The PDK used here is ASAP7 with modified .lib files: the timing, capacitance and power values were changed, while the .lef, .gds and wire RC files are unchanged. All results below are for the modified .lib, and differ from what the original PDK gives.

$ cat src/rtl/npc_pkg.sv
// Shared encodings and default addresses for the next-PC unit.
package npc_pkg;
  typedef enum logic [1:0] {
    NPC_SEQ    = 2'd0,
    NPC_BRANCH = 2'd1,
    NPC_JUMP   = 2'd2,
    NPC_REG    = 2'd3
  } npc_sel_e;

  localparam logic [31:0] RESET_PC_DEF = 32'h0000_3000;
  localparam logic [31:0] EXC_VEC_DEF  = 32'h0000_4180;
endpackage

$ cat src/rtl/npc_ras.sv
// Circular return-address stack; when full, a push silently drops the oldest entry.
module npc_ras #(
  parameter int WIDTH     = 32,
  parameter int RAS_DEPTH = 4
) (
  input  logic                         clk,
  input  logic                         reset,
  input  logic                         push,
  input  logic                         pop,
  input  logic [WIDTH-1:0]             push_data,
  output logic [WIDTH-1:0]             top,
  output logic                         valid,
  output logic [$clog2(RAS_DEPTH):0]   count
);
  localparam int PW = $clog2(RAS_DEPTH);
  localparam int CW = PW + 1;

  logic [WIDTH-1:0] mem [RAS_DEPTH];
  logic [PW-1:0]    sp;
  logic [PW-1:0]    sp_m1;
  logic [CW-1:0]    cnt;
  logic             full, empty;

  assign sp_m1 = sp - 1'b1;
  assign full  = (cnt == CW'(RAS_DEPTH));
  assign empty = (cnt == '0);

  // sp points at the next free slot; when full that slot is also the oldest entry
  always_ff @(posedge clk or posedge reset) begin
    if (reset) begin
      sp  <= '0;
      cnt <= '0;
      for (int i = 0; i < RAS_DEPTH; i++) mem[i] <= '0;
    end else if (push && pop && !empty) begin
      mem[sp_m1] <= push_data;
    end else if (push) begin
      mem[sp] <= push_data;
      sp      <= sp + 1'b1;
      if (!full) cnt <= cnt + 1'b1;
    end else if (pop && !empty) begin
      sp  <= sp_m1;
      cnt <= cnt - 1'b1;
    end
  end

  assign top   = empty ? '0 : mem[sp_m1];
  assign valid = !empty;
  assign count = cnt;
endmodule

$ cat src/rtl/npc_unit.sv
// Fetch PC register with exception/eret/stall priority and a return-address stack.
module npc_unit
  import npc_pkg::*;
#(
  parameter int              WIDTH     = 32,
  parameter logic [WIDTH-1:0] RESET_PC = WIDTH'(RESET_PC_DEF),
  parameter logic [WIDTH-1:0] EXC_VEC  = WIDTH'(EXC_VEC_DEF),
  parameter int              RAS_DEPTH = 4
) (
  input  logic                        clk,
  input  logic                        reset,
  input  logic                        stall,
  input  logic [1:0]                  npc_sel,
  input  logic [WIDTH-1:0]            pc4_D,
  input  logic [25:0]                 imm26,
  input  logic [WIDTH-1:0]            reg_target,
  input  logic                        exc,
  input  logic                        eret,
  input  logic [WIDTH-1:0]            epc,
  input  logic                        ras_push,
  input  logic                        ras_pop,
  output logic [WIDTH-1:0]            pc,
  output logic [WIDTH-1:0]            pc4,
  output logic [WIDTH-1:0]            ras_top,
  output logic                        ras_valid,
  output logic [$clog2(RAS_DEPTH):0]  ras_count,
  output logic                        misalign
);
  logic [WIDTH-1:0] pc_nxt;
  logic [WIDTH-1:0] br_off;
  logic             ras_en;

  assign br_off = {{(WIDTH-18){imm26[15]}}, imm26[15:0], 2'b00};
  assign pc4    = pc + WIDTH'(4);

  always_comb begin
    pc_nxt = pc;
    if (exc)        pc_nxt = EXC_VEC;
    else if (eret)  pc_nxt = epc;
    else if (!stall) begin
      unique case (npc_sel_e'(npc_sel))
        NPC_SEQ:    pc_nxt = pc4;
        NPC_BRANCH: pc_nxt = pc4_D + br_off;
        NPC_JUMP:   pc_nxt = {pc4_D[WIDTH-1:28], imm26, 2'b00};
        NPC_REG:    pc_nxt = reg_target;
        default:    pc_nxt = pc4;
      endcase
    end
  end

  always_ff @(posedge clk or posedge reset) begin
    if (reset) pc <= RESET_PC;
    else       pc <= pc_nxt;
  end

  assign misalign = |pc[1:0];

  // Any redirect or stall freezes the stack for this cycle
  assign ras_en = !stall && !exc && !eret;

  npc_ras #(.WIDTH(WIDTH), .RAS_DEPTH(RAS_DEPTH)) u_ras (
    .clk       (clk),
    .reset     (reset),
    .push      (ras_push && ras_en),
    .pop       (ras_pop && ras_en),
    .push_data (pc4_D + WIDTH'(4)),
    .top       (ras_top),
    .valid     (ras_valid),
    .count     (ras_count)
  );
endmodule

$ cat config.mk
export PLATFORM = asap7
export DESIGN_NAME = npc_unit
export DESIGN_NICKNAME = d
export VERILOG_FILES = /design/src/rtl/npc_pkg.sv /design/src/rtl/npc_ras.sv /design/src/rtl/npc_unit.sv
export SDC_FILE = /design/constraint.sdc
export NUM_CORES = 1
export LEC_CHECK = 0
export BUFFER_PORTS_ARGS = -buffer_cell BUFx2_ASAP7_75t_R
export CAP_MARGIN = 5
export CORE_UTILIZATION = 30
export CORNER = TC
export CTS_CLUSTER_DIAMETER = 40
export DETAILED_ROUTE_END_ITERATION = 10
export PLACE_DENSITY = 0.56
export SLEW_MARGIN = 20
export SYNTH_ARGS = -nofsm -noshare
export SYNTH_HDL_FRONTEND = slang
export SYNTH_SLANG_ARGS = --single-unit
export TC_NLDM_LIB_FILES = /design/modified/asap7sc7p5t_AO_RVT_TT_nldm_211120.lib /design/modified/asap7sc7p5t_INVBUF_RVT_TT_nldm_220122.lib /design/modified/asap7sc7p5t_OA_RVT_TT_nldm_211120.lib /design/modified/asap7sc7p5t_SIMPLE_RVT_TT_nldm_211120.lib /design/modified/asap7sc7p5t_SEQ_RVT_TT_nldm_220123.lib
export TNS_END_PERCENT = 1
$ cat constraint.sdc
# times in ps, capacitances in fF
create_clock -name clk -period 765 [get_ports clk]
set_clock_uncertainty 10 [all_clocks]
set_input_delay 76.5 -clock clk [delete_from_list [all_inputs] [get_ports clk]]
set_output_delay 76.5 -clock clk [all_outputs]
set_load 1 [all_outputs]
$ cat asap7_excerpts/config.mk
# Some lines of asap7/config.mk
# The design's config.mk overrides what is set with ?=.
export DONT_USE_CELLS          = *x1p*_ASAP7* *xp*_ASAP7*
export DONT_USE_CELLS          += SDF* ICG*
export IO_PLACER_H             ?= M4
export IO_PLACER_V             ?= M5
export MIN_ROUTING_LAYER       ?= M2
export MIN_CLK_ROUTING_LAYER   ?= M4
export MAX_ROUTING_LAYER       ?= M7
$ cat asap7_excerpts/tech.lef
# Some lines of asap7/lef/asap7_tech_1x_201209.lef
LAYER M2
  TYPE ROUTING ;
  DIRECTION HORIZONTAL ;
  WIDTH 0.018 ;
  PITCH 0.045 0.036 ;
END M2
LAYER M3
  TYPE ROUTING ;
  DIRECTION VERTICAL ;
  PITCH 0.036 ;
  WIDTH 0.018 ;
END M3
LAYER M4
  TYPE ROUTING ;
  DIRECTION HORIZONTAL ;
  PITCH 0.048 ;
  WIDTH 0.024 ;
END M4
LAYER M5
  TYPE ROUTING ;
  DIRECTION VERTICAL ;
  PITCH 0.048 ;
  WIDTH 0.024 ;
END M5
LAYER M6
  TYPE ROUTING ;
  DIRECTION HORIZONTAL ;
  PITCH 0.064 ;
  WIDTH 0.032 ;
END M6
LAYER M7
  TYPE ROUTING ;
  DIRECTION VERTICAL ;
  PITCH 0.064 ;
  WIDTH 0.032 ;
  TYPE ROUTING ;
  DIRECTION VERTICAL ;
END M7
# Some lines of asap7/lef/asap7sc7p5t_28_R_1x_220121a.lef
SITE asap7sc7p5t
  CLASS CORE ;
  SIZE 0.054 BY 0.270 ;
END asap7sc7p5t
$ cat asap7_excerpts/setRC.tcl
# Some lines of asap7/setRC.tcl
# kohm/um and fF/um, for estimates until the routed wires are extracted.
set_layer_rc -layer M2 -resistance 4.62311E-02 -capacitance 1.84542E-01
set_layer_rc -layer M3 -resistance 3.63251E-02 -capacitance 1.53955E-01
set_layer_rc -layer M4 -resistance 2.03083E-02 -capacitance 1.89434E-01
set_layer_rc -layer M5 -resistance 1.93005E-02 -capacitance 1.71593E-01
set_layer_rc -layer M6 -resistance 1.18619E-02 -capacitance 1.76146E-01
set_layer_rc -layer M7 -resistance 1.25311E-02 -capacitance 1.47030E-01
set_wire_rc -signal -resistance 3.23151E-02 -capacitance 1.73323E-01
set_wire_rc -clock -resistance 5.13971E-02 -capacitance 1.44549E-01
$ cat asap7_excerpts/modified/cells.lib
/* Modified .lib (not the original ASAP7 values) */
/* Excerpt of the modified library that the flow read. Cells: for some kinds of gate, the type with
   the most total area after synthesis of the first run. Some cells of the worst setup path after
   layout of the first run are included. Some of that path's arcs have their delay table, with only
   the index points near the path's slews and loads. Of an arc's conditions, only those that set its
   delay on the path are kept. Further tables are examples, with their first few index points only.
   All files have the units and conditions of the first. Everything else is left out. */
/* /design/modified/asap7sc7p5t_AO_RVT_TT_nldm_211120.lib (modified) */
library (asap7sc7p5t_AO_RVT_TT_nldm_211120) {
  delay_model : table_lookup;
  capacitive_load_unit (1,ff);
  leakage_power_unit : "1pW";
  time_unit : "1ps";
  voltage_unit : "1V";
  nom_voltage : 0.7;
  lu_table_template (delay_template_7x7_x1) {
    variable_1 : input_net_transition;
    variable_2 : total_output_net_capacitance;
  }
  cell (AO21x1_ASAP7_75t_R) {
    area : 0.08748;
    leakage_power () {
      value : 206.266;
    }
    pin (Y) {
      direction : output;
      function : "(A1 * A2) + (B)";
      timing () {
        related_pin : "A1";
        timing_sense : positive_unate;
        timing_type : combinational;
        cell_rise (delay_template_7x7_x1) {
          index_1 ("5, 10, 20");
          index_2 ("0.72, 1.44, 2.88");
          values ( \
            "17.3334, 20.7354, 26.9174", \
            "18.4851, 21.8855, 28.0618", \
            "20.6007, 24.0048, 30.1936" \
          );
        }
      }
    }
    pin (A1) {
      direction : input;
      capacitance : 0.578266;
    }
    pin (A2) {
      direction : input;
      capacitance : 0.592821;
    }
    pin (B) {
      direction : input;
      capacitance : 0.593566;
    }
  }
}
/* /design/modified/asap7sc7p5t_INVBUF_RVT_TT_nldm_220122.lib (modified) */
library (asap7sc7p5t_INVBUF_RVT_TT_nldm_211120) {
  lu_table_template (delay_template_7x7_x1) {
    variable_1 : input_net_transition;
    variable_2 : total_output_net_capacitance;
  }
  cell (BUFx2_ASAP7_75t_R) {
    area : 0.0729;
    leakage_power () {
      value : 320.601;
    }
    pin (Y) {
      direction : output;
      function : "A";
      timing () {
        related_pin : "A";
        timing_sense : positive_unate;
        timing_type : combinational;
        cell_fall (delay_template_7x7_x1) {
          index_1 ("10, 20");
          index_2 ("1.44, 2.88");
          values ( \
            "22.5728, 26.0117", \
            "26.6944, 30.0374" \
          );
        }
      }
    }
    pin (A) {
      direction : input;
      capacitance : 0.566336;
    }
  }
  cell (INVx1_ASAP7_75t_R) {
    area : 0.04374;
    leakage_power () {
      value : 101.294;
    }
    pin (Y) {
      direction : output;
      function : "!A";
      timing () {
        related_pin : "A";
        timing_sense : negative_unate;
        timing_type : combinational;
        cell_rise (delay_template_7x7_x1) {
          index_1 ("5, 10");
          index_2 ("0.72, 1.44");
          values ( \
            "5.52572, 7.873", \
            "6.95949, 9.29272" \
          );
        }
      }
    }
    pin (A) {
      direction : input;
      capacitance : 0.712917;
    }
  }
}
/* /design/modified/asap7sc7p5t_OA_RVT_TT_nldm_211120.lib (modified) */
library (asap7sc7p5t_OA_RVT_TT_nldm_211120) {
  lu_table_template (delay_template_7x7_x1) {
    variable_1 : input_net_transition;
    variable_2 : total_output_net_capacitance;
  }
  power_lut_template (power_template_7x7_x1) {
    variable_1 : input_transition_time;
    variable_2 : total_output_net_capacitance;
  }
  cell (OA21x2_ASAP7_75t_R) {
    area : 0.10206;
    leakage_power () {
      value : 298.741;
    }
    pin (Y) {
      direction : output;
      function : "(A1 * B) + (A2 * B)";
      timing () {
        related_pin : "A1";
        timing_sense : positive_unate;
        timing_type : combinational;
        cell_rise (delay_template_7x7_x1) {
          index_1 ("5, 10");
          index_2 ("1.44, 2.88, 5.76");
          values ( \
            "27.5557, 32.3736, 40.7359", \
            "29.5426, 34.3572, 42.7091" \
          );
        }
      }
      internal_power () {
        related_pin : "B";
        when : "(!A1 * A2)";
        rise_power (power_template_7x7_x1) {
          index_1 ("5, 10, 20");
          index_2 ("1.44, 2.88, 5.76");
          values ( \
            "0.254015, 0.26629, 0.278745", \
            "0.2486, 0.260505, 0.273278", \
            "0.24248, 0.247992, 0.261864" \
          );
        }
      }
    }
    pin (A1) {
      direction : input;
      capacitance : 0.682261;
    }
    pin (A2) {
      direction : input;
      capacitance : 0.719416;
    }
    pin (B) {
      direction : input;
      capacitance : 0.704364;
    }
  }
}
/* /design/modified/asap7sc7p5t_SIMPLE_RVT_TT_nldm_211120.lib (modified) */
library (asap7sc7p5t_SIMPLE_RVT_TT_nldm_211120) {
  lu_table_template (delay_template_7x7_x1) {
    variable_1 : input_net_transition;
    variable_2 : total_output_net_capacitance;
  }
  power_lut_template (power_template_7x7_x1) {
    variable_1 : input_transition_time;
    variable_2 : total_output_net_capacitance;
  }
  cell (AND2x2_ASAP7_75t_R) {
    area : 0.08748;
    leakage_power () {
      value : 224.679;
    }
    pin (Y) {
      direction : output;
      function : "(A * B)";
      timing () {
        related_pin : "A";
        timing_sense : positive_unate;
        timing_type : combinational;
        cell_rise (delay_template_7x7_x1) {
          index_1 ("5, 10");
          index_2 ("1.44, 2.88, 5.76");
          values ( \
            "27.6665, 32.7681, 41.6318", \
            "29.391, 34.4773, 43.3751" \
          );
        }
      }
    }
    pin (A) {
      direction : input;
      capacitance : 0.599324;
    }
    pin (B) {
      direction : input;
      capacitance : 0.652639;
    }
  }
  cell (MAJx2_ASAP7_75t_R) {
    area : 0.13122;
    leakage_power () {
      value : 469.972;
    }
    pin (Y) {
      direction : output;
      function : "(A * B) + (A * C) + (B * C)";
      timing () {
        related_pin : "A";
        timing_sense : positive_unate;
        timing_type : combinational;
        cell_rise (delay_template_7x7_x1) {
          index_1 ("5, 10");
          index_2 ("1.44, 2.88, 5.76");
          values ( \
            "18.5355, 21.8246, 27.4092", \
            "19.7973, 23.0798, 28.6641" \
          );
        }
      }
    }
    pin (A) {
      direction : input;
      capacitance : 0.902403;
    }
    pin (B) {
      direction : input;
      capacitance : 1.70284;
    }
    pin (C) {
      direction : input;
      capacitance : 1.44811;
    }
  }
  cell (NAND2x1_ASAP7_75t_R) {
    area : 0.08748;
    leakage_power () {
      value : 236.3;
    }
    pin (Y) {
      direction : output;
      function : "(!A) + (!B)";
      timing () {
        related_pin : "A";
        timing_sense : negative_unate;
        timing_type : combinational;
        cell_rise (delay_template_7x7_x1) {
          index_1 ("5, 10");
          index_2 ("0.72, 1.44");
          values ( \
            "13.2827, 17.0769", \
            "15.4784, 19.3971" \
          );
        }
      }
      internal_power () {
        related_pin : "B";
        rise_power (power_template_7x7_x1) {
          index_1 ("5, 10");
          index_2 ("0.72, 1.44");
          values ( \
            "0.190017, 0.197576", \
            "0.182542, 0.188464" \
          );
        }
      }
    }
    pin (A) {
      direction : input;
      capacitance : 1.00999;
    }
    pin (B) {
      direction : input;
      capacitance : 1.01014;
    }
  }
  cell (NOR2x1_ASAP7_75t_R) {
    area : 0.08748;
    leakage_power () {
      value : 180.538;
    }
    pin (Y) {
      direction : output;
      function : "(!A * !B)";
      timing () {
        related_pin : "B";
        timing_sense : negative_unate;
        timing_type : combinational;
        cell_rise (delay_template_7x7_x1) {
          index_1 ("20, 40");
          index_2 ("1.44, 2.88, 5.76");
          values ( \
            "15.5087, 21.1905, 32.2388", \
            "20.0056, 27.3034, 38.6584" \
          );
        }
      }
    }
    pin (A) {
      direction : input;
      capacitance : 1.22166;
    }
    pin (B) {
      direction : input;
      capacitance : 1.24096;
    }
  }
  cell (OR3x1_ASAP7_75t_R) {
    area : 0.08748;
    leakage_power () {
      value : 139.289;
    }
    pin (Y) {
      direction : output;
      function : "(A) + (B) + (C)";
    }
    pin (A) {
      direction : input;
      capacitance : 0.757132;
    }
    pin (B) {
      direction : input;
      capacitance : 0.707919;
    }
    pin (C) {
      direction : input;
      capacitance : 0.708285;
    }
  }
  cell (OR5x1_ASAP7_75t_R) {
    area : 0.11664;
    pin (Y) {
      direction : output;
      function : "(A) + (B) + (C) + (D) + (E)";
      timing () {
        related_pin : "A";
        timing_sense : positive_unate;
        timing_type : combinational;
        cell_fall (delay_template_7x7_x1) {
          index_1 ("20, 40, 80, 160");
          index_2 ("1.44, 2.88, 5.76");
          values ( \
            "38.0201, 44.2635, 54.4716", \
            "42.5164, 48.7392, 59.094", \
            "50.4994, 56.8541, 67.2275", \
            "61.9569, 68.3294, 78.7376" \
          );
        }
      }
    }
    pin (A) {
      direction : input;
      capacitance : 0.661326;
    }
    pin (B) {
      direction : input;
      capacitance : 0.601174;
    }
    pin (C) {
      direction : input;
      capacitance : 0.599048;
    }
    pin (D) {
      direction : input;
      capacitance : 0.599854;
    }
    pin (E) {
      direction : input;
      capacitance : 0.647608;
    }
  }
  cell (TIEHIx1_ASAP7_75t_R) {
    area : 0.04374;
    leakage_power () {
      value : 1.44677;
    }
    pin (H) {
      direction : output;
      function : "1";
    }
  }
  cell (XNOR2x2_ASAP7_75t_R) {
    area : 0.16038;
    leakage_power () {
      value : 321.69;
    }
    pin (Y) {
      direction : output;
      function : "(A * B) + (!A * !B)";
      timing () {
        related_pin : "B";
        timing_sense : negative_unate;
        timing_type : combinational;
        when : "!A";
        cell_fall (delay_template_7x7_x1) {
          index_1 ("10, 20, 40");
          index_2 ("1.44, 2.88");
          values ( \
            "48.7899, 53.75", \
            "52.3863, 57.3797", \
            "57.7617, 62.7485" \
          );
        }
      }
    }
    pin (A) {
      direction : input;
      capacitance : 1.11855;
    }
    pin (B) {
      direction : input;
      capacitance : 1.0814;
    }
  }
}
/* /design/modified/asap7sc7p5t_SEQ_RVT_TT_nldm_220123.lib (modified) */
library (asap7sc7p5t_SEQ_RVT_TT_nldm_220123) {
  lu_table_template (delay_template_7x7) {
    variable_1 : input_net_transition;
    variable_2 : total_output_net_capacitance;
  }
  power_lut_template (passive_power_template_7x1) {
    variable_1 : input_transition_time;
  }
  cell (DFFASRHQNx1_ASAP7_75t_R) {
    area : 0.37908;
    leakage_power () {
      value : 473.23;
    }
    pin (QN) {
      direction : output;
      function : "IQN";
      timing () {
        related_pin : "CLK";
        timing_sense : non_unate;
        timing_type : rising_edge;
        cell_fall (delay_template_7x7) {
          index_1 ("20, 40, 80");
          index_2 ("2.88, 5.76");
          values ( \
            "70.137, 83.1656", \
            "75.6347, 88.6671", \
            "83.6089, 96.6449" \
          );
        }
      }
    }
    pin (CLK) {
      direction : input;
      capacitance : 0.703606;
      internal_power () {
        when : "(!D * !RESETN * !SETN * !QN)";
        rise_power (passive_power_template_7x1) {
          index_1 ("5, 10, 20");
          values ( \
            "0.37916, 0.375033, 0.368104" \
          );
        }
      }
    }
    pin (D) {
      direction : input;
      capacitance : 0.853752;
    }
    pin (RESETN) {
      direction : input;
      capacitance : 1.12448;
    }
    pin (SETN) {
      direction : input;
      capacitance : 1.64076;
    }
    ff (IQN,IQNN) {
      clear : "!SETN";
      clocked_on : "CLK";
      next_state : "!D";
      preset : "!RESETN";
    }
  }
}
(results with the modified .lib)
After elaboration in Yosys (flattened, before gate mapping)
Index checks and enable logic that the tools add are counted.
{ "op_classes": {"order_cmp": 4, "bitwise_logic": 3, "n_reduce_logical": 20, "mux": 21, "n_eq_ne": 6, "addsub": 7} }
{ "op_table": {"columns": ["cell", "count"], "rows": [
  ["bitwise mux 128 bit", 2],
  ["two-way mux 128 bit", 2],
  ["two-way mux 32 bit", 8],
  ["demux 32 bit (select 2 bit)", 2],
  ["case mux 32 bit (4 select lines)", 1],
  ["adder 32 x 3 -> 32 bit, second input constant", 2],
  ["binary-select mux 32 bit (select 2 bit)", 1],
  ["adder 32 bit", 1],
  ["logical AND 1 bit", 9],
  ["two-way mux 3 bit", 3],
  ["greater-or-equal comparator 3 bit, second input constant", 2],
  ["less-than comparator 3 x 1 -> 1 bit, second input constant", 2],
  ["inverter 2 -> 3 bit", 2],
  ["== test 2 bit, second input constant", 2],
  ["logical NOT 1 bit", 4],
  ["two-way mux 2 bit", 2],
  ["nonzero test 2 bit", 2],
  ["adder 3 x 1 -> 3 bit, second input constant", 1],
  ["== test 3 bit, second input constant", 1],
  ["logical NOT 3 bit", 1],
  ["!= test 3 x 1 -> 1 bit, second input constant", 1],
  ["AND reduction 3 bit", 1],
  ["subtractor 3 x 1 -> 3 bit, second input constant", 1],
  ["adder 2 x 1 -> 2 bit, second input constant", 1],
  ["7 further kinds", 7]
]} }
{ "totals": {"input_bits": 131, "output_inout_bits": 101, "register_bits": 165} }

Longest topological paths before layout
Gate-level depths: netlist of the first run.
{ "logic_depth": {"depth_word": 8, "depth_mapped": 12, "ltp_nobuf": 11} }

By module
From an unflattened synthesis of the first run, not the netlist that was laid out.
{ "unflattened": {"cells_unflattened": 1529, "area_unflattened_um2": 204.120} }
{ "by_module_without_submodules": {"columns": ["mod", "n_inst", "cells_per_inst", "area_per_inst_um2", "seq_area_each_um2"], "rows": [
  ["npc_ras", 1, 797, 118.215, 50.418],
  ["npc_unit", 1, 732, 85.905, 12.131]
]} }

Worst setup path before layout of the first run
OpenSTA, ideal clock, no wires.
{ "synth_path": {"path_kind": "input to register", "start": "in pc4_D[4]", "end": "reg u_ras.mem[31] (netlist bit)", "path_buffers": 1, "slack_ps": 147.9, "t_arrival_ps": 585.8, "setup_time_ps": 21.3, "path_stages": 10, "required_time_ps": 733.7, "path_cell_list": "BUFx6f > AND5x2 > AND5x2 > AND3x4 > AND4x2 > AND4x2 > AND3x2 > AND3x1 > XOR2x2 > OA21x2"} }
{ "synth_via": {"elab_chain_len": 4} }
{ "synth_rtl": {"columns": ["item", "line", "text"], "rows": [
  ["start, declared", "npc_unit.sv:14", "input logic [WIDTH-1:0] pc4_D,"],
  ["adder 32 x 3 -> 32 bit *", "npc_unit.sv:66", ".push_data (pc4_D + WIDTH'(4)),"],
  ["bitwise mux 128 bit", "npc_ras.sv:37", "mem[sp] <= push_data;"],
  ["two-way mux 128 bit", "npc_ras.sv:36", "end else if (push) begin"],
  ["two-way mux 128 bit *", "npc_ras.sv:34", "end else if (push && pop && !empty) begin"],
  ["end signal, assigned by index", "npc_ras.sv:35", "mem[sp_m1] <= push_data;"],
  ["end signal, assigned by index", "npc_ras.sv:37", null],
  ["end, declared", "npc_ras.sv:18", "logic [WIDTH-1:0] mem [RAS_DEPTH];"]
]} }
Every way passes the cells marked *; elsewhere a longest branch is shown, timed or not. The select of a mux whose other input is x is not followed.
A chain may end at the register's enable or synchronous reset.

Worst setup path in the final report of the first run
{ "layout_path": {"start": "reg pc[2]", "end": "out pc4[31]"} }
{ "layout_via": {"elab_chain_len": 1} }
{ "layout_rtl": {"columns": ["item", "line", "text"], "rows": [
  ["start, declared", "npc_unit.sv:22", "output logic [WIDTH-1:0] pc,"],
  ["start signal, assigned", "npc_unit.sv:53", "else pc <= pc_nxt;"],
  ["adder 32 x 3 -> 32 bit", "npc_unit.sv:34", "assign pc4 = pc + WIDTH'(4);"],
  ["end, declared", "npc_unit.sv:23", "output logic [WIDTH-1:0] pc4,"]
]} }
No other way between the ends.

Cells and area after synthesis of the first run, for the excerpt's cell types
{ "synth_cell_usage": {"columns": ["cell", "count", "area_um2"], "rows": [
  ["DFFASRHQNx1", 165, 62.548],
  ["OA21x2", 193, 19.698],
  ["NAND2x1", 218, 19.071],
  ["XNOR2x2", 58, 9.302],
  ["AO21x1", 88, 7.698],
  ["BUFx2", 91, 6.634],
  ["AND2x2", 70, 6.124],
  ["INVx1", 133, 5.817],
  ["OR3x1", 36, 3.149],
  ["NOR2x1", 19, 1.662],
  ["OR5x1", 7, 0.816],
  ["MAJx2", 6, 0.787],
  ["TIEHIx1", 1, 0.044],
  ["other types (33)", 324, 41.582],
  ["all cells", 1409, 184.933]
]} }

Slew, load and delay along the final worst setup path of the first run
Loads are pin plus wire capacitance. Wire resistance can move a delay away from a plain table lookup.
{ "layout_launch": {"path_kind": "register to output", "launch_clock_arrival_ps": 96.6} }
{ "layout_path_arcs": {"columns": ["cell", "arc", "edge_in_out", "input_wire_delay_ps", "in_slew_ps", "load_fF", "cell_delay_ps", "t_out_ps"], "rows": [
  ["DFFASRHQNx1", "CLK to QN", "rise to fall", 0.0, 23.8, 4.45, 78.0, 174.6],
  ["OR5x1", "A to Y", "fall to fall", 0.6, 49.5, 4.22, 55.3, 230.4],
  ["OR5x1", "E to Y", "fall to fall", 0.3, 36.9, 5.90, 64.3, 295.1],
  ["OR3x1", "A to Y", "fall to fall", 1.2, 46.0, 8.01, 53.7, 349.9],
  ["OR3x1", "C to Y", "fall to fall", 2.4, 56.0, 5.21, 46.8, 399.1],
  ["OR4x1", "D to Y", "fall to fall", 0.9, 38.3, 4.38, 50.6, 450.6],
  ["NOR2x1", "B to Y", "fall to rise", 0.5, 35.3, 1.58, 19.5, 470.6],
  ["XNOR2x2", "B to Y", "rise to fall", 0.3, 24.2, 1.65, 54.2, 525.1],
  ["BUFx2", "A to Y", "fall to fall", 0.1, 17.6, 1.23, 25.2, 550.4]
]} }
{ "layout_path_end": {"t_arrival_ps": 550.5, "required_time_ps": 678.5, "slack_ps": 128.0} }

(results with the modified .lib)
==> impl_metrics.env, run 1 <==
export IMPL_p_switching_w=0.0005774
export IMPL_synth_distinct_cells=46
export IMPL_critical_path_class="register to output port"
export IMPL_first_global_vias=13090
export IMPL_fin_crit_sh_pct=83.27
export IMPL_max_slew_margin_pct=23.37
export IMPL_syn_avg_cell_area_um2=0.1313
export IMPL_htree_num_levels=4
export IMPL_synth_area_um2=184.9
export IMPL_cp_arrival_ps=551
export IMPL_fmax_mhz=1570
export IMPL_io_buffers=231
export IMPL_period_needed_ps=637.0
export IMPL_r2r_start="pc[2]$_DFFE_PP0P_"
export IMPL_cts_setup_buffers=0
export IMPL_crit_path_start_kind="register"
export IMPL_cts_tree="done"
export IMPL_drt_wl_total_um=5173
export IMPL_netSwitchingFraction_pct=32.59
export IMPL_critPathSlowestCell="DFFASRHQNx1"
export IMPL_diodes=0
export IMPL_pwr_share_clk_pct=16.9
export IMPL_power_frac_comb_pct=46.7
export IMPL_rows=91
export IMPL_final_cell_mix="BUFx2, NAND2x1, OA21x2, DFFASRHQNx1, TIEHIx1"
export IMPL_cts_sinks=165
export IMPL_ys_seq_area_share_pct=33.82
export IMPL_setup_viol=0
export IMPL_overflow=0
export IMPL_ir_drop_mv=3.369
export IMPL_hpwl_um=3706
export IMPL_drt_iter0_markers=335
export IMPL_dp_cells=1893
export IMPL_cp_top_family="simple AND/OR/NAND/NOR gates"
export IMPL_initial_core_util_pct=30.37
export IMPL_yosys_area_top_type_share_pct=33.82
export IMPL_drc=0
export IMPL_nNetsFinal=1871
export IMPL_yosys_top_cells_area="DFFASRHQNx1, OA21x2, NAND2x1, OA211x2, XNOR2x2"
export IMPL_path_max_fanout=8
export IMPL_io_pins=232
export IMPL_synthCells=1409
export IMPL_place_gp_congestion=0.5547
export IMPL_clock_root_buffer="BUFx8"
export IMPL_viasPerCell=7.507
export IMPL_final_max_slew_viol_count=0
export IMPL_reg2regPathDepth=9
export IMPL_vias=14520
export IMPL_post_drt_wl_per_cell_um=2.675
export IMPL_rsz0062_at_grt="false"
export IMPL_crit_path_max_incr_delay_ps=78
export IMPL_path_cells="OR5x1 > OR5x1 > OR3x1 > OR3x1 > OR4x1 > NOR2x1 > XNOR2x2 > BUFx2"
export IMPL_powerDensity_nw_per_um2=8180
export IMPL_ys_seq_elements=165
export IMPL_crit_required_ps=679
export IMPL_numCtsBuffers=17
export IMPL_yosysWarningCount=1
export IMPL_design_die_area_um2=719.7
export IMPL_dieHeight_um=26.83
export IMPL_grt_usage_pct=8.568
export IMPL_final_common_cell="BUFx2"
export IMPL_grt_pass1_wl_um=7761
export IMPL_drive_gt1_share_pct=45.21
export IMPL_clock_latency_ps=97
export IMPL_finalNonFillerCells=1934
export IMPL_hold_viol_final=0
export IMPL_hold_buffers=8
export IMPL_p_int_w=0.001194
export IMPL_p_leak_nw=293.0
export IMPL_tns_ps=0
export IMPL_areaGrowthSynthToFinish_pct=17.11
export IMPL_whs_ps=4.781
export IMPL_rr_endpoint="pc[31]$_DFFE_PP0P_"
export IMPL_ff2ff_setup_slack_ps=246
export IMPL_ant_nets=0
export IMPL_worst_path_buf_inv=1
export IMPL_synth_largest_area_cell="DFFASRHQNx1"
export IMPL_core_um2=609.0
export IMPL_worst_pin_slew_ps=245.2
export IMPL_firstDrtPassIters=4
export IMPL_die_x_um=26.83
export IMPL_cp_end_kind="output port"
export IMPL_status="completed"
export IMPL_clkTransAtPathRegs_ps=24
export IMPL_cts_buffer_depth=2
export IMPL_total_power_w=0.001772
export IMPL_grt_start_max_net_pins=103
export IMPL_hp_class="input pin to asynchronous set/reset pin"
export IMPL_max_cap_viol_count=0
export IMPL_cts_resized=0
export IMPL_p_seq_share_pct=36.4
## final cells by class
cell class	count	area, um2
Fill cell	2972	392.4
Multi-Input combinational cell	1000	107.5
Sequential cell	165	62.55
Timing Repair Buffer	257	19.70
Tie cell	165	7.217
Inverter	133	5.876
Clock buffer	17	5.307
Tap cell	182	5.307
Clock inverter	15	3.135
## registers in the layout, indices dropped and copies added, names as in the netlist
name         cells
pc              32
u_ras.count      3
u_ras.mem      128
u_ras.sp         2
## synth_stat cells (all sizes together)
| library cell | count |
|---|---|
| NAND3 | 1 |
| XNOR2 | 58 |
| AO32 | 18 |
| OA22 | 3 |
| AND3 | 27 |
| MAJ | 6 |
| OR3 | 36 |
| OA211 | 87 |
| AND2 | 70 |
| FA | 1 |
| TIEHI | 1 |
| OR2 | 19 |
| AO31 | 2 |
| AND4 | 9 |
| OA31 | 1 |
| OA21 | 193 |
| AO221 | 35 |
| BUF | 110 |
| AO222 | 8 |
| AOI22 | 4 |
| INV | 133 |
| DFFASRHQN | 165 |
| AND5 | 5 |
| NOR2 | 19 |
| AO211 | 1 |
| AOI21 | 5 |
| OAI21 | 14 |
| AO22 | 9 |
| OR5 | 7 |
| AOI211 | 2 |
| XOR2 | 46 |
| NOR3 | 1 |
| OR4 | 7 |
| NAND2 | 218 |
| AO21 | 88 |
## worst max-delay path by stage
stage | startpoint | to | slack (ps) | cells past startpoint
6_report | pc[2]$_DFFE_PP0P_ | pc4[31] | 128 | 8
4_1_cts | pc[2]$_DFFE_PP0P_ | pc4[31] | 127 | 8
3_5_place_dp | pc4_D[3] | u_ras.mem[63]$_DFFE_PP0P_ | 89 | 10
3_3_place_gp | pc4_D[3] | u_ras.mem[63]$_DFFE_PP0P_ | 94 | 10
5_1_grt | pc[2]$_DFFE_PP0P_ | pc4[31] | 113 | 8
2_1_floorplan | pc4_D[4] | u_ras.mem[31]$_DFFE_PP0P_ | 148 | 10
## worst min-delay path: stages
cell and delay, ps:
BUFx2 17, BUFx2 24, INVx5 24
## layer usage
layer | up-vias | GRT usage, % | share of wire [%] | wire length [um]
M1 | 5335 | - | - | -
M2 | 8217 | 20.34 | 40 | 2084
M3 | 835 | 16.37 | 47 | 2409
M4 | 132 | 3.032 | 10 | 523
M5 | 0 | 2.228 | 3.0 | 156
M6 | 0 | 0 | 0 | 0
M7 | - | 0 | 0 | 0
## power by group through the flow
| stage | clock network (W) | logic (W) | registers [W] |
|---|---|---|---|
| floorplan | 0 | 0.000697 | 0.000649 |
| global placement | 0 | 0.000831 | 0.000655 |
| detailed placement | 0 | 0.000834 | 0.000656 |
| CTS | 0.000304 | 0.000838 | 0.000646 |
| global route | 0.000312 | 0.000871 | 0.000652 |
| finish | 0.000299 | 0.000827 | 0.000645 |
## logic make-up (layout without fill, tap and decap cells)
group / after synthesis / count (layout) / synth area share, %
AO/OA/AOI/OAI: 470 / 470 / 28.03
XOR/XNOR: 104 / 104 / 9.019
adder cells (fa/ha/maj): 7 / 7 / 0.5361
buffers and inverters: 243 / 422 / 8.050
flip-flops: 165 / 165 / 33.82
other: 1 / 165 / 0.02365
AND/OR/NAND/NOR: 419 / 419 / 20.52
## per-stage QoR
| step | area (um2) | util, % | setup slack [ps] |
|---|---|---|---|
| after floorplan | 192.1 | - | 147.9 |
| after global placement | 207.1 | 34.01 | 93.61 |
| after detailed placement | 207.1 | 34.01 | 88.64 |
| after CTS | 216.1 | 35.49 | 126.7 |
| after global routing | 216.6 | 35.56 | 112.9 |
| final | 216.6 | 35.56 | 128.0 |
Power figures use the tool's default switching activity.
==> run 2: changes to the inputs <==
==> constraint.sdc (replaced) <==
# times in ps, capacitances in fF
create_clock -name clk -period 550 [get_ports clk]
set_clock_uncertainty 10 [all_clocks]
set_input_delay 55 -clock clk [delete_from_list [all_inputs] [get_ports clk]]
set_output_delay 55 -clock clk [all_outputs]
set_load 1 [all_outputs]
(results with the modified .lib)
==> impl_metrics.env, run 2 (synthesis gave the netlist of run 1 again) <==
export IMPL_fin_util_pct=36.70
export IMPL_final_common_cell="BUFx2"
export IMPL_firstDrtPassIters=4
export IMPL_cp_arrival_ps=473
export IMPL_netSwitchingFraction_pct=32.90
export IMPL_vias=15030
export IMPL_place_gp_congestion=0.5603
export IMPL_crit_path_start_kind="register"
export IMPL_hp_class="input pin to asynchronous set/reset pin"
export IMPL_drt_iter0_markers=328
export IMPL_critical_path_class="register to output port"
export IMPL_htree_num_levels=4
export IMPL_areaGrowthSynthToFinish_pct=20.84
export IMPL_path_max_fanout=5
export IMPL_numCtsBuffers=17
export IMPL_critPathSlowestCell="DFFASRHQNx1"
export IMPL_status="completed"
export IMPL_powerDensity_nw_per_um2=11130
export IMPL_p_leak_nw=317.2
export IMPL_die_x_um=26.83
export IMPL_path_cells="OR5x1 > OR5x1 > OR3x2 > OR3x2 > OR4x1 > NOR2x1 > XNOR2x2 > BUFx2"
export IMPL_first_global_vias=13340
export IMPL_clkTransAtPathRegs_ps=22
export IMPL_cp_end_kind="output port"
export IMPL_design_die_area_um2=719.7
export IMPL_registers_top_by_ff_count="u_ras.mem"
export IMPL_p_int_w=0.001669
export IMPL_pwr_share_clk_pct=17.4
export IMPL_largest_reg_flops=128
export IMPL_final_cell_mix="BUFx2, NAND2x1, OA21x2, DFFASRHQNx1, TIEHIx1"
export IMPL_p_seq_share_pct=36.3
export IMPL_viasPerCell=7.491
export IMPL_dieHeight_um=26.83
export IMPL_grt_pass1_wl_um=7852
export IMPL_drive_gt1_share_pct=47.62
export IMPL_drt_wl_total_um=5234
export IMPL_fmax_mhz=1857
export IMPL_initial_core_util_pct=30.37
export IMPL_rsz0062_at_grt="false"
export IMPL_grt_start_max_net_pins=74
export IMPL_cts_tree="done"
export IMPL_drc=0
export IMPL_rows=91
export IMPL_crit_path_max_incr_delay_ps=62
export IMPL_dpl_cell_area_um2=210.6
export IMPL_ant_nets=0
export IMPL_clock_root_buffer="BUFx8"
export IMPL_overflow=0
export IMPL_nNetsFinal=1944
export IMPL_setup_viol=0
export IMPL_cts_buffer_depth=2
export IMPL_diodes=0
export IMPL_hpwl_um=3818
export IMPL_post_drt_wl_per_cell_um=2.608
export IMPL_io_buffers=231
export IMPL_p_switching_w=0.0008185
export IMPL_power_frac_comb_pct=46.3
export IMPL_whs_ps=3.874
export IMPL_grt_usage_pct=8.641
export IMPL_ir_drop_mv=3.037
export IMPL_max_slew_margin_pct=37.59
export IMPL_hold_viol_final=0
export IMPL_max_cap_viol_count=0
export IMPL_clock_latency_ps=99
export IMPL_fin_crit_sh_pct=97.89
export IMPL_crit_required_ps=485
export IMPL_period_needed_ps=538.4
export IMPL_cts_sinks=165
export IMPL_core_um2=609.0
export IMPL_stdcell_area_um2=223.5
export IMPL_io_pins=232
export IMPL_worst_pin_slew_ps=199.7
export IMPL_final_max_slew_viol_count=0
export IMPL_tns_ps=0
==> run 2: cell types whose count changed in the layout (fill, tap and decap cells not counted), moves of 2 or more <==
cell and change:
CKINVDCx9p33 +2, BUFx3 +40, BUFx6f +5, OR3x2 +2, BUFx2 +27, OR3x1 -2, INVx1 -2
==> run 2: power groups by stage <==
| stage | logic, W | registers, W | clock network, W |
|---|---|---|---|
| 6_report | 0.00115 | 0.000904 | 0.000433 |
| 5_1_grt | 0.00121 | 0.000914 | 0.000452 |
| 4_1_cts | 0.00116 | 0.000905 | 0.000438 |
| 3_5_place_dp | 0.00116 | 0.000919 | 0 |
| 3_3_place_gp | 0.00115 | 0.000918 | 0 |
| 2_1_floorplan | 0.000970 | 0.000902 | 0 |
==> run 2: repair_timing <==
item                                   CTS  global route
gates cloned                             0             0
resized for setup                        3             0
hold buffers                            35             0
pin swaps                                2             2
setup buffers                            6             5
endpoints found under the hold margin   86             0
setup endpoints to repair               12             1
==> run 2: critical path, delay by kind of cell (launching register included) <==
family / cells / cell delay (ps)
xor gates and xnor gates: 1 / 53
and+or+nand+nor: 6 / 232
DFF: 1 / 62
buffers and inverters: 1 / 26
==> run 2: metrics by stage <==
step / total power (W) / worst slack [ps] / cells
after detailed placement: 0.002075 / -22.59 / 1928
after global routing: 0.002573 / 1.839 / 2007
after floorplan: 0.001872 / -45.65 / 1573
after global placement: 0.002070 / -17.26 / 1928
after CTS: 0.002505 / 4.789 / 2001
final: 0.002488 / 11.61 / 2007
==> run 2: final timing paths <==
check,start,endpoint,slack (ps),depth (start not counted)
min in group clk,epc[28],pc[28]$_DFFE_PP0P_,5,4
max in group asynchronous,reset,u_ras.mem[90]$_DFFE_PP0P_,301,6
worst max-delay path,pc[6]$_DFFE_PP0P_,pc4[31],12,8
worst min-delay path,reset,u_ras.mem[1]$_DFFE_PP0P_,4,4
worst min register to register,pc[16]$_DFFE_PP0P_,pc[16]$_DFFE_PP0P_,67,1
worst max register to register,pc[6]$_DFFE_PP0P_,pc[26]$_DFFE_PP0P_,87,10
==> run 2: layer usage <==
layer,vias to the layer above,track usage (%),routed length [um]
M1,5481,-,-
M2,8477,20.80,2160
M6,0,0,0
M7,-,0,0
M4,146,3.026,511
M3,928,16.46,2418
M5,2,2.029,144
==> run 2: final cells by class <==
| class | count | area, um2 |
|---|---|---|
| clock buffers | 17 | 5.307 |
| tie cells | 165 | 7.217 |
| flip-flops and latches | 165 | 62.55 |
| multi-input cells | 1000 | 107.5 |
| well taps | 182 | 5.307 |
| clock inverters | 15 | 3.601 |
| repair buffers | 330 | 26.10 |
| fillers | 2959 | 385.5 |
| inverters | 133 | 5.890 |
==> run 3: changes to the inputs <==
--- a/config.mk
+++ b/config.mk
@@ -11,6 +11,7 @@
 export CORNER = TC
 export CTS_CLUSTER_DIAMETER = 40
 export DETAILED_ROUTE_END_ITERATION = 10
+export HOLD_SLACK_MARGIN = 15.0
 export PLACE_DENSITY = 0.56
 export SLEW_MARGIN = 20
 export SYNTH_ARGS = -nofsm -noshare
(results with the modified .lib)
==> impl_metrics.env, run 3 (synthesis gave the netlist of run 1 again) <==
export IMPL_status="completed"
export IMPL_largest_reg_flops=128
export IMPL_cp_arrival_ps=475
export IMPL_p_leak_nw=323.3
export IMPL_nNetsFinal=1979
export IMPL_reg2regPathDepth=10
export IMPL_final_common_cell="BUFx2"
export IMPL_dpl_cell_area_um2=210.6
export IMPL_design_die_area_um2=719.7
export IMPL_diodes=0
export IMPL_cts_sinks=165
export IMPL_critPathSlowestCell="DFFASRHQNx1"
export IMPL_rr_endpoint="pc[26]$_DFFE_PP0P_"
export IMPL_crit_start="pc[6]$_DFFE_PP0P_"
export IMPL_p_seq_share_pct=36.3
export IMPL_dieHeight_um=26.83
export IMPL_clkTransAtPathRegs_ps=23
export IMPL_areaGrowthSynthToFinish_pct=22.22
export IMPL_p_switching_w=0.0008193
export IMPL_final_max_slew_viol_count=0
export IMPL_drc=0
export IMPL_path_max_fanout=5
export IMPL_registers_top_by_ff_count="u_ras.mem"
export IMPL_final_cell_mix="BUFx2, NAND2x1, OA21x2, DFFASRHQNx1, TIEHIx1"
export IMPL_overflow=0
export IMPL_clock_root_buffer="BUFx8"
export IMPL_drive_gt1_share_pct=48.60
export IMPL_hp_class="input pin to register"
export IMPL_dr_wl_m4_um=521
export IMPL_place_gp_congestion=0.5603
export IMPL_clock_latency_ps=99
export IMPL_fmax_mhz=1851
export IMPL_htree_num_levels=4
export IMPL_r2r_start="pc[6]$_DFFE_PP0P_"
export IMPL_worst_pin_slew_ps=197.5
export IMPL_initial_core_util_pct=30.37
export IMPL_io_pins=232
export IMPL_fin_crit_sh_pct=98.25
export IMPL_rows=91
export IMPL_wl_m3_um=2431
export IMPL_numCtsBuffers=17
export IMPL_viasPerCell=7.433
export IMPL_power_frac_comb_pct=46.4
export IMPL_grt_start_max_net_pins=74
export IMPL_crit_path_start_kind="register"
export IMPL_powerDensity_nw_per_um2=11020
export IMPL_die_x_um=26.83
export IMPL_pwr_share_clk_pct=17.3
export IMPL_total_power_w=0.002491
export IMPL_post_drt_wl_per_cell_um=2.567
export IMPL_drt_wl_total_um=5241
export IMPL_cp_end_kind="output port"
export IMPL_cts_tree="done"
export IMPL_setup_viol=0
export IMPL_period_needed_ps=540.4
export IMPL_p_int_w=0.001672
export IMPL_stdcell_area_um2=226.0
export IMPL_max_cap_viol_count=0
export IMPL_core_um2=609.0
export IMPL_ant_nets=0
export IMPL_io_buffers=231
export IMPL_crit_end="pc4[31]"
export IMPL_crit_path_max_incr_delay_ps=63
export IMPL_path_cells="OR5x1 > OR5x1 > OR3x2 > OR3x2 > OR4x1 > NOR2x1 > XNOR2x2 > BUFx2"
export IMPL_critical_path_class="register to output port"
export IMPL_grt_usage_pct=8.669
export IMPL_vias=15180
export IMPL_netSwitchingFraction_pct=32.88
export IMPL_max_slew_margin_pct=38.28
export IMPL_ff2ff_setup_slack_ps=87
export IMPL_hold_viol_final=0
export IMPL_ir_drop_mv=3.035
export IMPL_grt_pass1_wl_um=7887
export IMPL_first_global_vias=13490
export IMPL_drt_iter0_markers=325
export IMPL_cts_buffer_depth=2
export IMPL_wl_m2_um=2143
export IMPL_firstDrtPassIters=4
export IMPL_hpwl_um=3818
export IMPL_crit_required_ps=485
export IMPL_rsz0062_at_grt="false"
-- run 3: changes by cell type in the layout (fill, tap and decap cells not counted) --
| cell | previous run | this run |
|---|---|---|
| BUFx2 | 266 | 301 |
-- run 3: power groups by stage --
stage               Combinational (W)  Sequential [W]  Clock (W)
finish                        0.00116        0.000904   0.000432
global route                  0.00121        0.000914   0.000451
CTS                           0.00117        0.000905   0.000438
detailed placement            0.00116        0.000919          0
global placement              0.00115        0.000918          0
floorplan                    0.000970        0.000902          0
-- run 3: critical path: cells and delay by family, from the launching register on --
family,cells,cell delay (ps)
and+or+nand+nor,6,232
DFF,1,63
xor gates and xnor gates,1,53
buffers and inverters,1,26
-- run 3: per-layer routing --
metal / vias to the layer above / GRT usage, %
M5: 4 / 2.051
M6: 0 / 0
M2: 8533 / 20.81
M7: - / 0
M4: 143 / 2.984
M1: 5551 / -
M3: 948 / 16.59
-- run 3: through the flow --
stage                     setup WS, ps  util [%]  cells  setup TNS (ps)  hold slack (ps)
after floorplan                 -45.65         -   1573          -368.4            53.72
after global placement          -17.26     34.58   1928          -101.6            65.24
after detailed placement        -22.59     34.58   1928          -132.7            65.84
after CTS                        4.789     36.96   2035               0            16.44
after global routing             1.718     37.12   2042               0            15.88
final                            9.620     37.12   2042               0            20.66
-- run 3: final cells by class --
class / instances / area, um2
tie: 165 / 7.217
inverter: 133 / 5.890
timing repair buffer: 365 / 28.65
tap: 182 / 5.307
clock inverter: 15 / 3.601
fill: 2963 / 383.0
clock buffer: 17 / 5.307
sequential: 165 / 62.55
multi-input combinational: 1000 / 107.5
-- run 3: worst min-delay path by stage --
stage | cells past startpoint | slack, ps | from | endpoint
finish | 4 | 21 | epc[30] | pc[30]$_DFFE_PP0P_
global placement | 1 | 65 | pc[16]$_DFFE_PP0P_ | pc[16]$_DFFE_PP0P_
CTS | 4 | 16 | epc[30] | pc[30]$_DFFE_PP0P_
floorplan | 1 | 54 | epc[20] | pc[20]$_DFFE_PP0P_
global route | 4 | 16 | epc[30] | pc[30]$_DFFE_PP0P_
detailed placement | 1 | 66 | pc[16]$_DFFE_PP0P_ | pc[16]$_DFFE_PP0P_
-- run 3: timing repair --
action                                  CTS  global route
resized for setup                         3             0
pin swaps                                 2             2
gates cloned                              0             0
endpoints found under the setup margin   12             1
endpoints found under the hold margin   107            37
setup buffers                             6             5
hold buffers                             69             1
